<file path="src/rtl/minn_pkg.sv">
// Shared types, default widths and sizing helpers for the Minn timing-sync controller.
package minn_pkg;

  typedef enum logic [2:0] {
    ST_IDLE,
    ST_FLUSH,
    ST_WARMUP,
    ST_SEARCH,
    ST_TRACK,
    ST_HOLDOFF
  } sync_state_t;

  localparam int MINN_METRIC_WIDTH = 24;
  localparam int MINN_ENERGY_WIDTH = 24;
  localparam int MINN_THRESH_WIDTH = 8;
  localparam int MINN_THRESH_FRAC  = 8;

  // Scaled-metric and scaled-energy product widths; the compare runs at the larger.
  localparam int MINN_LHS_WIDTH  = MINN_METRIC_WIDTH + MINN_THRESH_FRAC;
  localparam int MINN_RHS_WIDTH  = MINN_ENERGY_WIDTH + MINN_THRESH_WIDTH;
  localparam int MINN_PROD_WIDTH = (MINN_LHS_WIDTH > MINN_RHS_WIDTH) ? MINN_LHS_WIDTH : MINN_RHS_WIDTH;

  function automatic int prod_width(input int mw, input int ew, input int tw, input int tf);
    return ((mw + tf) > (ew + tw)) ? (mw + tf) : (ew + tw);
  endfunction

  // Bits needed to hold a count from 0 up to n inclusive.
  function automatic int cnt_width(input int n);
    return (n < 1) ? 1 : $clog2(n + 1);
  endfunction

endpackage

</file>
<file path="src/rtl/minn_threshold_cmp.sv">
// Full-precision strict compare: metric * 2^THRESH_FRAC > energy * thresh.
module minn_threshold_cmp
  import minn_pkg::*;
#(
  parameter int METRIC_WIDTH = MINN_METRIC_WIDTH,
  parameter int ENERGY_WIDTH = MINN_ENERGY_WIDTH,
  parameter int THRESH_WIDTH = MINN_THRESH_WIDTH,
  parameter int THRESH_FRAC  = MINN_THRESH_FRAC,
  parameter int PROD_WIDTH   = MINN_PROD_WIDTH
) (
  input  logic [METRIC_WIDTH-1:0] metric,
  input  logic [ENERGY_WIDTH-1:0] energy,
  input  logic [THRESH_WIDTH-1:0] thresh,
  output logic                    pass
);

  logic [PROD_WIDTH-1:0] lhs;
  logic [PROD_WIDTH-1:0] rhs;

  // NOTE: every combinational output gets a default first so no latch is inferred.
  always_comb begin
    lhs = '0;
    lhs[METRIC_WIDTH+THRESH_FRAC-1:THRESH_FRAC] = metric;
    rhs  = PROD_WIDTH'(energy) * PROD_WIDTH'(thresh);
    pass = lhs > rhs;
  end

endmodule

</file>
<file path="src/rtl/minn_sync_controller.sv">
// Minn timing-sync control FSM: flush/warm-up of the running sums, threshold search,
// peak tracking over a confirmation window, detect strobe and optional hold-off re-arm.
module minn_sync_controller
  import minn_pkg::*;
#(
  parameter int METRIC_WIDTH = MINN_METRIC_WIDTH,
  parameter int ENERGY_WIDTH = MINN_ENERGY_WIDTH,
  parameter int THRESH_WIDTH = MINN_THRESH_WIDTH,
  parameter int THRESH_FRAC  = MINN_THRESH_FRAC,
  parameter int IDX_WIDTH    = 16,
  parameter int PEAK_WINDOW  = 16,
  parameter int HOLDOFF      = 64,
  parameter int TIMEOUT      = 4096
) (
  input  logic                    clk,
  input  logic                    rst,
  input  logic                    arm,
  input  logic                    abort,
  input  logic                    cfg_continuous,
  input  logic [THRESH_WIDTH-1:0] cfg_thresh,
  input  logic                    sums_valid,
  input  logic                    in_valid,
  input  logic [METRIC_WIDTH-1:0] metric_in,
  input  logic [ENERGY_WIDTH-1:0] energy_in,
  output logic                    sum_clear,
  output logic                    busy,
  output logic                    detect,
  output logic [IDX_WIDTH-1:0]    peak_idx,
  output logic [METRIC_WIDTH-1:0] peak_metric,
  output logic                    timeout
);

  localparam int PROD_WIDTH = prod_width(METRIC_WIDTH, ENERGY_WIDTH, THRESH_WIDTH, THRESH_FRAC);
  localparam int GAP_W      = cnt_width(PEAK_WINDOW);
  localparam int TCNT_W     = cnt_width(TIMEOUT);
  localparam int HCNT_W     = cnt_width(HOLDOFF);

  sync_state_t             state;
  logic [IDX_WIDTH-1:0]    idx;
  logic [IDX_WIDTH-1:0]    samp_idx;
  logic [IDX_WIDTH-1:0]    cand_idx;
  logic [METRIC_WIDTH-1:0] cand_metric;
  logic [GAP_W-1:0]        gap;
  logic [GAP_W-1:0]        gap_inc;
  logic [TCNT_W-1:0]       tcnt;
  logic [TCNT_W-1:0]       tcnt_inc;
  logic [HCNT_W-1:0]       hcnt;
  logic [HCNT_W-1:0]       hcnt_inc;
  logic                    pass;
  logic                    search_sample;

  minn_threshold_cmp #(
    .METRIC_WIDTH (METRIC_WIDTH),
    .ENERGY_WIDTH (ENERGY_WIDTH),
    .THRESH_WIDTH (THRESH_WIDTH),
    .THRESH_FRAC  (THRESH_FRAC),
    .PROD_WIDTH   (PROD_WIDTH)
  ) u_cmp (
    .metric (metric_in),
    .energy (energy_in),
    .thresh (cfg_thresh),
    .pass   (pass)
  );

  // The first full sample in WARMUP is index 0 and opens a fresh timeout count.
  always_comb begin
    samp_idx      = (state == ST_WARMUP) ? '0 : idx;
    tcnt_inc      = (state == ST_WARMUP) ? TCNT_W'(1) : tcnt + 1'b1;
    gap_inc       = gap + 1'b1;
    hcnt_inc      = hcnt + 1'b1;
    search_sample = in_valid & ((state == ST_SEARCH) | ((state == ST_WARMUP) & sums_valid));
  end

  // NOTE: sequential state uses non-blocking assignments only, so every read sees the pre-edge value.
  always_ff @(posedge clk) begin
    if (rst) begin
      state       <= ST_IDLE;
      idx         <= '0;
      cand_idx    <= '0;
      cand_metric <= '0;
      gap         <= '0;
      tcnt        <= '0;
      hcnt        <= '0;
      sum_clear   <= 1'b0;
      busy        <= 1'b0;
      detect      <= 1'b0;
      timeout     <= 1'b0;
      peak_idx    <= '0;
      peak_metric <= '0;
    end else begin
      sum_clear <= 1'b0;
      detect    <= 1'b0;
      timeout   <= 1'b0;
      if (abort) begin
        state <= ST_IDLE;
        busy  <= 1'b0;
      end else begin
        case (state)
          ST_IDLE: begin
            if (arm) begin
              state     <= ST_FLUSH;
              sum_clear <= 1'b1;
              busy      <= 1'b1;
            end
          end
          ST_FLUSH: state <= ST_WARMUP;
          ST_WARMUP, ST_SEARCH: begin
            if (search_sample) begin
              idx <= samp_idx + 1'b1;
              if (pass) begin
                cand_idx    <= samp_idx;
                cand_metric <= metric_in;
                gap         <= '0;
                state       <= ST_TRACK;
              end else begin
                tcnt <= tcnt_inc;
                if (TIMEOUT != 0 && tcnt_inc == TCNT_W'(TIMEOUT)) begin
                  timeout <= 1'b1;
                  state   <= ST_IDLE;
                  busy    <= 1'b0;
                end else begin
                  state <= ST_SEARCH;
                end
              end
            end
          end
          ST_TRACK: begin
            if (in_valid) begin
              idx <= idx + 1'b1;
              if (metric_in > cand_metric) begin
                cand_idx    <= idx;
                cand_metric <= metric_in;
                gap         <= '0;
              end else begin
                gap <= gap_inc;
                if (gap_inc == GAP_W'(PEAK_WINDOW)) begin
                  detect      <= 1'b1;
                  peak_idx    <= cand_idx;
                  peak_metric <= cand_metric;
                  if (!cfg_continuous) begin
                    state <= ST_IDLE;
                    busy  <= 1'b0;
                  end else if (HOLDOFF == 0) begin
                    state <= ST_SEARCH;
                    tcnt  <= '0;
                  end else begin
                    state <= ST_HOLDOFF;
                    hcnt  <= '0;
                  end
                end
              end
            end
          end
          ST_HOLDOFF: begin
            if (in_valid) begin
              idx  <= idx + 1'b1;
              hcnt <= hcnt_inc;
              if (hcnt_inc == HCNT_W'(HOLDOFF)) begin
                state <= ST_SEARCH;
                tcnt  <= '0;
              end
            end
          end
          default: begin
            state <= ST_IDLE;
            busy  <= 1'b0;
          end
        endcase
      end
    end
  end

endmodule
</file>
<file path="config.mk">
export PLATFORM = ihp-sg13g2
export DESIGN_NAME = minn_sync_controller
export DESIGN_NICKNAME = d
export VERILOG_FILES = /design/src/rtl/minn_pkg.sv /design/src/rtl/minn_threshold_cmp.sv /design/src/rtl/minn_sync_controller.sv
export SDC_FILE = /design/constraint.sdc
export NUM_CORES = 1
export LEC_CHECK = 0
export ABC_AREA = 1
export BUFFER_PORTS_ARGS = -buffer_cell sg13g2_buf_2
export CAP_MARGIN = 20
export CORE_ASPECT_RATIO = 0.9
export CORE_MARGIN = 24
export CORE_UTILIZATION = 42
export DETAILED_ROUTE_END_ITERATION = 8
export HOLD_SLACK_MARGIN = 0.08
export PLACE_DENSITY = 0.58
export SYNTH_ARGS = -nofsm -noshare
export SYNTH_HDL_FRONTEND = slang
export SYNTH_SLANG_ARGS = --single-unit
</file>
<file path="constraint.sdc">
create_clock -name clk -period 3.95 [get_ports clk]
set_input_delay 0 -clock clk [delete_from_list [all_inputs] [get_ports clk]]
set_output_delay 0 -clock clk [all_outputs]
set_load 0.05 [all_outputs]
</file>
==> impl_metrics.env, run 1 <==
export IMPL_firstDrtPassIters=5
export IMPL_p_per_area_nw_per_um2=221
export IMPL_dieArea_um2=87700
export IMPL_die_h_um=283
export IMPL_regArea_um2=6270
export IMPL_antennaDiodeCount=0
export IMPL_clkSlewWorstSetupHoldPaths_ns=0.03
export IMPL_slowest_delay_ns=0.21
export IMPL_cts_buffer_depth=3
export IMPL_core_um2=60200
export IMPL_worstMarginPinSlew_ns=0.424
export IMPL_worst_slack_ns=0.345
export IMPL_finalCritPeriodShare_pct=91.3
export IMPL_fin_nets=2652
export IMPL_p_sw_mw=2.17
export IMPL_syn_area_um2=25800
export IMPL_drc=0
export IMPL_synth_distinct_cells=37
export IMPL_tap_cells=0
export IMPL_worstPathRequired_ns=4.20
export IMPL_wire_per_inst_um=19.1
export IMPL_syn_area_per_cell_um2=11.4
export IMPL_fin_cells=2587
export IMPL_combPwrFrac_pct=44.4
export IMPL_crit_type="in -> reg"
export IMPL_whs_ns=0.201
export IMPL_rows=61
export IMPL_postRouteAntennaNets=0
export IMPL_vdd_drop_max_mv=7.20
export IMPL_clock_fmax_mhz=277
export IMPL_slew_viol_final=0
export IMPL_grt_max_degree=17
export IMPL_vias=13714
export IMPL_hold_viol_final=0
export IMPL_ys_seq_area_share_pct=24.3
export IMPL_cts_sinks=128
export IMPL_crit_slowest_cell="xor2_1"
export IMPL_cts_tree="built"
export IMPL_pin_count=107
export IMPL_io_buffers=106
export IMPL_worstPathMaxFanout=8
export IMPL_cts_root_buf="buf_8"
export IMPL_grt_pass1_wl_mm=81.2
export IMPL_crit_top_cell="nand2_2"
export IMPL_grt_overflow=0
export IMPL_dr_wl_metal4_um=804
export IMPL_final_area_um2=29300
export IMPL_violations="fanout limit"
export IMPL_ys_warnings_count=1
export IMPL_r2r_slack_ns=0.98
export IMPL_leakagePower_nw=2050
export IMPL_swShare_pct=33.6
export IMPL_hold_path_class="in -> reg"
export IMPL_p_seq_share_pct=29.5
export IMPL_grt_pass1_vias=13972
export IMPL_drv_fanout=1
export IMPL_synth_seq_cells=128
export IMPL_dp_slack_ns=-0.0681
export IMPL_fill_cells=3809
export IMPL_intPower_mw=4.29
export IMPL_die_x_um=310
export IMPL_place_inst=2490
export IMPL_worstPathArrival_ns=3.85
export IMPL_maxCapViolCount=0
export IMPL_multi_input_area_um2=16300
export IMPL_wl_metal2_mm=25.5
export IMPL_wirelength_mm=49.5
export IMPL_cts_buffers=49
export IMPL_grt_use_total_pct=7.43
export IMPL_skew_ns=0.00744
export IMPL_clockPowerShare_pct=26.2
export IMPL_run_status="complete, but fails checks"
export IMPL_start_util_pct=42.9
export IMPL_slew_headroom_pct=83.1
export IMPL_hpwl_mm=41.5
export IMPL_endpoint_kind="flip-flop"
export IMPL_rsz0062_at_grt="no"
export IMPL_wl_metal3_mm=23.2
export IMPL_critPathLaunchType="primary input"
export IMPL_h_tree_depth=5
export IMPL_setup_violations_final=0
export IMPL_insertion_delay_ns=0.37
export IMPL_drt_initial_drc_count=573
export IMPL_period_minus_slack_ns=3.60
export IMPL_viasPerCell=5.30
export IMPL_drive_above_1_share_pct=14.2
export IMPL_antenna_found_initial=0
export IMPL_syn_to_final_growth_pct=13.2
export IMPL_place_area_um2=27100
export IMPL_syn_inst=2266
export IMPL_gp_congestion=0.485
## final timing paths
path	startpoint	end	cells past startpoint
hold / removal	rst	hcnt[6]	3
setup / recovery	cfg_thresh[7]	cand_metric[7]	55
setup reg to reg	cand_metric[23]	cand_idx[7]	20
hold reg to reg	peak_idx[4]	peak_idx[4]	2
## layer usage
| layer | global-route usage (%) | vias up | share of wire [%] |
|---|---|---|---|
| Metal5 | 0 | - | 0 |
| Metal4 | 0.0965 | 0 | 1.6 |
| Metal3 | 13.0 | 128 | 47 |
| Metal2 | 17.0 | 5897 | 52 |
| Metal1 | - | 7689 | - |
## placed cells by master (no fill, tap or decap), types with 2 or more instances in the layout
cell             n
buf_8           40
nand4_1         40
nand3_1        107
nor4_1           5
buf_4            6
and3_1           4
xnor2_1        130
nor2_2          79
inv_1          299
nand2_1        441
a21oi_2          8
a21oi_1        182
a22oi_1         20
nor2b_2          2
a221oi_1         5
tiehi          128
and2_1          13
inv_2           10
buf_2          117
dlygate4sd3_1   33
buf_16          16
nand3b_1         2
a21o_1          22
buf_1           92
nand2b_1        26
nand2b_2         4
nand2_2         84
dfrbpq_1       128
or2_1           13
nor2_1         226
nor3_1          26
xor2_1         115
nor2b_1         46
o21ai_1        114
## worst max-delay path: cells and delay by family
family,cells,cell delay (ns)
xor+xnor,2,0.36
buf+inv,5,0.57
simple gates,48,2.92
## cell usage after synthesis
master    number  area (µm²)
or2_2          1        10.9
a22oi_1       20         217
or2_1         13         118
nor2_2        79         860
nor2b_2        2        25.4
a221oi_1       5        72.6
inv_2          9        65.3
nand2_2       84         914
nor2_1       226        1640
xnor2_1      130        1890
o21ai_1      114        1030
nand4_1       40         435
buf_4          5        72.6
nand2_1      441        3200
tiehi          1        7.26
inv_1        300        1630
or4_1          1        14.5
nand2b_2       4        58.1
nor2b_1       46         417
buf_8         23         543
a21oi_2        8         116
a21o_1        22         279
nor3_2         1        16.3
nor4_1         5        54.4
nand3b_1       2        25.4
nor3_1        26         236
and2_1        13         118
and4_1         1        14.5
dfrbpq_1     128        6270
nand2b_1      26         236
buf_1         66         479
buf_16         8         363
nand3_1      107         971
a21oi_1      182        1650
and3_1         4        50.8
buf_2          8        72.6
xor2_1       115        1670
## final cells by class
cell class                      count  share of cell area, %
Tie cell                          128                   3.17
Clock buffer                       49                   5.14
Multi-Input combinational cell   1718                   55.8
Sequential cell                   128                   21.4
Timing Repair Buffer              255                   8.61
Inverter                          309                   5.81
## through the flow
step           utilization (%)  power (mW)  setup TNS [ns]
3_5_place_dp              45.0        4.73           -1.33
4_1_cts                   48.4        6.46               0
6_report                  48.6        6.46               0
3_3_place_gp              45.0        4.69               0
5_1_grt                   48.6        6.97               0
2_1_floorplan                -        4.34               0
## cells by family (layout without fill, tap and decap cells)
group	Yosys count	after routing	share of synthesized area, %
buffers and inverters	419	613	12.5
AO/OA/AOI/OAI	351	351	13.0
other	1	128	0.0281
flip-flops	128	128	24.3
AND/OR/NAND/NOR	1122	1122	36.4
XOR/XNOR	245	245	13.8
## registers in the layout, summed over array words and instances (netlist names)
signal	flops
idx	16
detect	1
state	3
timeout	1
cand_idx	16
gap	5
sum_clear	1
peak_metric	24
tcnt	13
busy	1
peak_idx	16
hcnt	7
cand_metric	24
## power by group through the flow
stage / registers [mW] / logic, mW / clock network, mW
floorplan: 1.90 / 2.44 / 0
global placement: 1.92 / 2.77 / 0
global route: 1.91 / 3.28 / 1.78
CTS: 1.91 / 2.84 / 1.72
finish: 1.90 / 2.87 / 1.69
detailed placement: 1.92 / 2.81 / 0
## what timing repair did
item / in CTS / in global routing
setup endpoints to repair: 0 / 57
resized for setup: 0 / 8
endpoints found under the hold margin: 48 / 0
hold buffers: 33 / 0
setup buffers: 0 / 15
Note: power is estimated with default switching activity, not from simulation.
==> inputs of run 2 (changes only) <==
--- a/config.mk
+++ b/config.mk
@@ -11,6 +11,7 @@
 export CORE_ASPECT_RATIO = 0.9
 export CORE_MARGIN = 24
 export CORE_UTILIZATION = 42
+export CTS_BUF_LIST = sg13g2_buf_2 sg13g2_buf_4 sg13g2_buf_8
 export DETAILED_ROUTE_END_ITERATION = 8
 export HOLD_SLACK_MARGIN = 0.08
 export PLACE_DENSITY = 0.58
==> impl_metrics.env, run 2 (synthesis results as in run 1) <==
export IMPL_place_area_um2=27100
export IMPL_leakagePower_nw=2050
export IMPL_worst_slack_ns=0.284
export IMPL_violations="fanout limit"
export IMPL_wirelength_mm=49.7
export IMPL_swShare_pct=34.8
export IMPL_die_h_um=283
export IMPL_hpwl_mm=41.5
export IMPL_fin_nets=2665
export IMPL_pin_count=107
export IMPL_crit_type="in -> reg"
export IMPL_cts_tree="built"
export IMPL_clkSlewWorstSetupHoldPaths_ns=0.02
export IMPL_final_area_um2=29100
export IMPL_worstMarginPinSlew_ns=0.444
export IMPL_drive_above_1_share_pct=14.6
export IMPL_crit_top_cell="nand2_2"
export IMPL_grt_pass1_wl_mm=81.1
export IMPL_finalCritPeriodShare_pct=92.8
export IMPL_r2r_cells=20
export IMPL_dr_wl_metal4_um=859
export IMPL_p_seq_share_pct=30.9
export IMPL_p_per_area_nw_per_um2=212
export IMPL_grt_overflow=0
export IMPL_reg2reg_from="cand_metric[23]"
export IMPL_die_x_um=310
export IMPL_gp_congestion=0.485
export IMPL_slew_viol_final=0
export IMPL_intPower_mw=4.02
export IMPL_endpoint_kind="flip-flop"
export IMPL_grt_pass1_vias=13962
export IMPL_drt_initial_drc_count=570
export IMPL_insertion_delay_ns=0.30
export IMPL_hold_path_class="in -> reg"
export IMPL_grt_max_degree=17
export IMPL_cts_root_buf="buf_8"
export IMPL_h_tree_depth=5
export IMPL_worstPathMaxFanout=8
export IMPL_dieArea_um2=87700
export IMPL_final_cell_mix="nand2_1, inv_1, nor2_1"
export IMPL_crit_slowest_cell="buf_1"
export IMPL_hold_viol_final=0
export IMPL_setup_violations_final=0
export IMPL_p_sw_mw=2.14
export IMPL_run_status="complete, but fails checks"
export IMPL_firstDrtPassIters=5
export IMPL_cts_buffer_depth=3
export IMPL_antennaDiodeCount=0
export IMPL_combPwrFrac_pct=47.4
export IMPL_io_buffers=106
export IMPL_grt_use_total_pct=7.41
export IMPL_tap_cells=0
export IMPL_slowest_delay_ns=0.16
export IMPL_cts_sinks=128
export IMPL_slew_headroom_pct=82.3
export IMPL_min_from="rst"
export IMPL_worstPathRequired_ns=4.13
export IMPL_cts_buffers=49
export IMPL_period_minus_slack_ns=3.67
export IMPL_start_util_pct=42.9
export IMPL_rows=61
export IMPL_hold_depth=3
export IMPL_skew_ns=0.00878
export IMPL_drv_fanout=1
export IMPL_dp_slack_ns=-0.0681
export IMPL_rr_endpoint="cand_idx[6]"
export IMPL_clock_fmax_mhz=273
export IMPL_wl_metal3_mm=23.2
export IMPL_vias=13779
export IMPL_layout_commonest_cell="nand2_1"
export IMPL_whs_endpoint="hcnt[6]"
export IMPL_syn_to_final_growth_pct=12.4
export IMPL_critPathLaunchType="primary input"
export IMPL_postRouteAntennaNets=0
export IMPL_wl_metal2_mm=25.7
export IMPL_worstPathArrival_ns=3.85
export IMPL_tns_ns=0
export IMPL_reg_largest_list="cand_metric (24), peak_metric (24)"
export IMPL_wire_per_inst_um=19.1
export IMPL_maxCapViolCount=0
export IMPL_drc=0
export IMPL_antenna_found_initial=0
export IMPL_clockPowerShare_pct=21.8
export IMPL_r2r_slack_ns=0.98
export IMPL_whs_ns=0.270
export IMPL_core_um2=60200
export IMPL_vdd_drop_max_mv=6.35
export IMPL_viasPerCell=5.30
run 2: cell types whose count changed in the layout (fill, tap and decap cells not counted), sizes merged:
cell / previous run / this run
buf: 271 / 285
dlygate4sd3: 33 / 32
run 2: how the worst max path moves through the flow:
| stage | startpoint | endpoint | cells past startpoint |
|---|---|---|---|
| finish | cfg_thresh[7] | cand_metric[7] | 54 |
| global route | cfg_thresh[7] | cand_metric[13] | 55 |
| CTS | energy_in[2] | cand_metric[13] | 51 |
| detailed placement | energy_in[2] | cand_metric[18] | 50 |
| global placement | energy_in[2] | cand_metric[4] | 50 |
| floorplan | cfg_thresh[7] | cand_idx[11] | 48 |
run 2: power by group through the flow:
stage / clock network [mW] / registers [mW] / logic, mW
final: 1.34 / 1.90 / 2.92
after global routing: 1.43 / 1.91 / 3.33
after floorplan: 0 / 1.90 / 2.44
after CTS: 1.37 / 1.91 / 2.84
after global placement: 0 / 1.92 / 2.77
after detailed placement: 0 / 1.92 / 2.81
run 2: area by class of cell:
| type | instances | area [µm²] |
|---|---|---|
| multi-input cells | 1718 | 16400 |
| repair buffers | 268 | 2640 |
| clock buffers | 49 | 1160 |
| inverters | 309 | 1700 |
| fillers | 3836 | 31100 |
| tie cells | 128 | 929 |
| flip-flops and latches | 128 | 6270 |
run 2: repair_timing:
item / in CTS / in global routing
gates resized for setup: 0 / 21
hold buffers: 32 / 0
hold endpoints to repair: 34 / 0
setup endpoints to repair: 0 / 57
setup buffers: 0 / 29
run 2: layer usage:
layer   share of wire (%)  global-route usage, %
Metal2                 52                   16.9
Metal3                 47                   13.0
Metal4                1.7                 0.0965
Metal5                  0                      0
run 2: stage by stage:
step / power (mW) / std cells / util (%)
4_1_cts: 6.11 / 2571 / 47.8
2_1_floorplan: 4.34 / 2393 / -
3_3_place_gp: 4.69 / 2490 / 45.0
3_5_place_dp: 4.73 / 2490 / 45.0
6_report: 6.17 / 2600 / 48.3
5_1_grt: 6.67 / 2600 / 48.3
run 2: worst max-delay path, delay by kind of cell:
kind	cells	cell delay, ns
simple gates	45	2.75
xor+xnor	3	0.40
buf+inv	6	0.67
==> inputs of run 3 (changes only) <==
--- a/config.mk
+++ b/config.mk
@@ -14,7 +14,7 @@
 export CTS_BUF_LIST = sg13g2_buf_2 sg13g2_buf_4 sg13g2_buf_8
 export DETAILED_ROUTE_END_ITERATION = 8
 export HOLD_SLACK_MARGIN = 0.08
-export PLACE_DENSITY = 0.58
+export PLACE_DENSITY = 0.6
 export SYNTH_ARGS = -nofsm -noshare
 export SYNTH_HDL_FRONTEND = slang
 export SYNTH_SLANG_ARGS = --single-unit
==> constraint.sdc (replaced) <==
create_clock -name clk -period 3.3 [get_ports clk]
set_input_delay 0 -clock clk [delete_from_list [all_inputs] [get_ports clk]]
set_output_delay 0 -clock clk [all_outputs]
set_load 0.05 [all_outputs]
==> impl_metrics.env, run 3 (synthesis results as in run 1) <==
export IMPL_min_from="metric_in[15]"
export IMPL_cts_root_buf="buf_8"
export IMPL_cts_buffers=49
export IMPL_clkSlewWorstSetupHoldPaths_ns=0.03
export IMPL_worstPathRequired_ns=3.48
export IMPL_rows=61
export IMPL_final_cell_mix="buf_1, nand2_1, inv_1"
export IMPL_fin_nets=3114
export IMPL_reg2reg_from="cand_metric[22]"
export IMPL_insertion_delay_ns=0.30
export IMPL_start_util_pct=42.9
export IMPL_grt_use_total_pct=8.04
export IMPL_h_tree_depth=5
export IMPL_endpoint_kind="flip-flop"
export IMPL_drive_above_1_share_pct=15.5
export IMPL_grt_pass1_wl_mm=88.9
export IMPL_grt_max_degree=17
export IMPL_dieArea_um2=87700
export IMPL_grt_pass1_vias=15493
export IMPL_maxCapViolCount=0
export IMPL_worstMarginPinSlew_ns=0.410
export IMPL_tap_cells=0
export IMPL_crit_start="cfg_thresh[3]"
export IMPL_slew_viol_final=0
export IMPL_vias=15183
export IMPL_clock_fmax_mhz=286
export IMPL_postRouteAntennaNets=0
export IMPL_io_buffers=106
export IMPL_drt_initial_drc_count=595
export IMPL_worst_slack_ns=-0.200
export IMPL_hold_path_class="in -> reg"
export IMPL_skew_ns=0.00581
export IMPL_vdd_drop_max_mv=32.7
export IMPL_crit_type="in -> reg"
export IMPL_firstDrtPassIters=5
export IMPL_die_h_um=283
export IMPL_drv_fanout=1
export IMPL_crit_top_cell="nand2_2"
export IMPL_drc=0
export IMPL_worstPathMaxFanout=8
export IMPL_gp_congestion=0.509
export IMPL_run_status="complete, but fails checks"
export IMPL_syn_to_final_growth_pct=28.1
export IMPL_leakagePower_nw=1840
export IMPL_slowest_delay_ns=0.16
export IMPL_worstPathArrival_ns=3.68
export IMPL_final_util_pct=55.0
export IMPL_critPathLaunchType="primary input"
export IMPL_pin_count=107
export IMPL_violations="fanout limit, setup timing"
export IMPL_finalCritPeriodShare_pct=106
export IMPL_hpwl_mm=44.9
export IMPL_wirelength_mm=53.8
export IMPL_cts_tree="built"
export IMPL_die_x_um=310
export IMPL_setup_violations_final=62
export IMPL_rsz0062_at_grt="yes"
export IMPL_cts_sinks=128
export IMPL_slew_headroom_pct=83.7
export IMPL_reg_largest_list="cand_metric (24), peak_metric (24)"
export IMPL_power_mw=8.12
export IMPL_viasPerCell=4.98
export IMPL_wire_per_inst_um=17.6
export IMPL_hold_viol_final=0
export IMPL_core_um2=60200
export IMPL_grt_overflow=0
export IMPL_antenna_found_initial=0
export IMPL_antennaDiodeCount=0
export IMPL_p_per_area_nw_per_um2=245
export IMPL_whs_ns=0.0863
export IMPL_layout_commonest_cell="buf_1"
export IMPL_dp_slack_ns=-0.639
export IMPL_crit_slowest_cell="xnor2_1"
export IMPL_cts_buffer_depth=3
export IMPL_period_minus_slack_ns=3.50
-- run 3: layout make-up --
cell class,count,area [µm²]
fill,3692,27100
multi-input combinational,1718,16600
timing repair buffer,717,6400
sequential,128,6270
inverter,309,1710
clock buffer,49,1160
tie,128,929
-- run 3: worst max-delay path: cells and delay by family --
family	cells	cell delay (ns)
AO/OA/AOI/OAI	3	0.27
AND/OR/NAND/NOR	41	2.59
XOR/XNOR	1	0.16
buffers and inverters	7	0.66
-- run 3: stage by stage --
stage	cells	area, µm²	setup TNS [ns]
5_1_grt	3049	33100	-32.88
4_1_cts	3026	32500	-4.17
3_5_place_dp	2918	30300	-35.88
3_3_place_gp	2918	30300	-27.23
2_1_floorplan	2393	26900	-3.07
6_report	3049	33100	-9.61
-- run 3: per-layer routing --
metal | wire length (µm) | global-route usage [%] | vias up
Metal4 | 1330 | 0.0386 | 2
Metal2 | 28100 | 18.8 | 6301
Metal5 | 14 | 0 | -
Metal3 | 24400 | 13.7 | 267
Metal1 | - | - | 8613
-- run 3: worst paths after layout --
check,to,slack [ns],depth (start not counted)
max,cand_idx[11],-0.20,52
min,cand_metric[15],0.09,5
max reg2reg,busy,0.61,17
min reg2reg,peak_idx[10],0.28,2
-- run 3: power by group --
group / total (mW) / switching, mW / internal (mW)
logic: 4.25 / 2.23 / 2.02
registers: 2.28 / 0.0561 / 2.23
clock network: 1.59 / 0.508 / 1.08
-- run 3: timing repair --
action,4_1_cts,5_1_grt
setup buffers,35,25
endpoints found under the setup margin,60,63
pin swaps,51,72
hold buffers,24,1
endpoints found under the hold margin,32,1
resized for setup,48,80
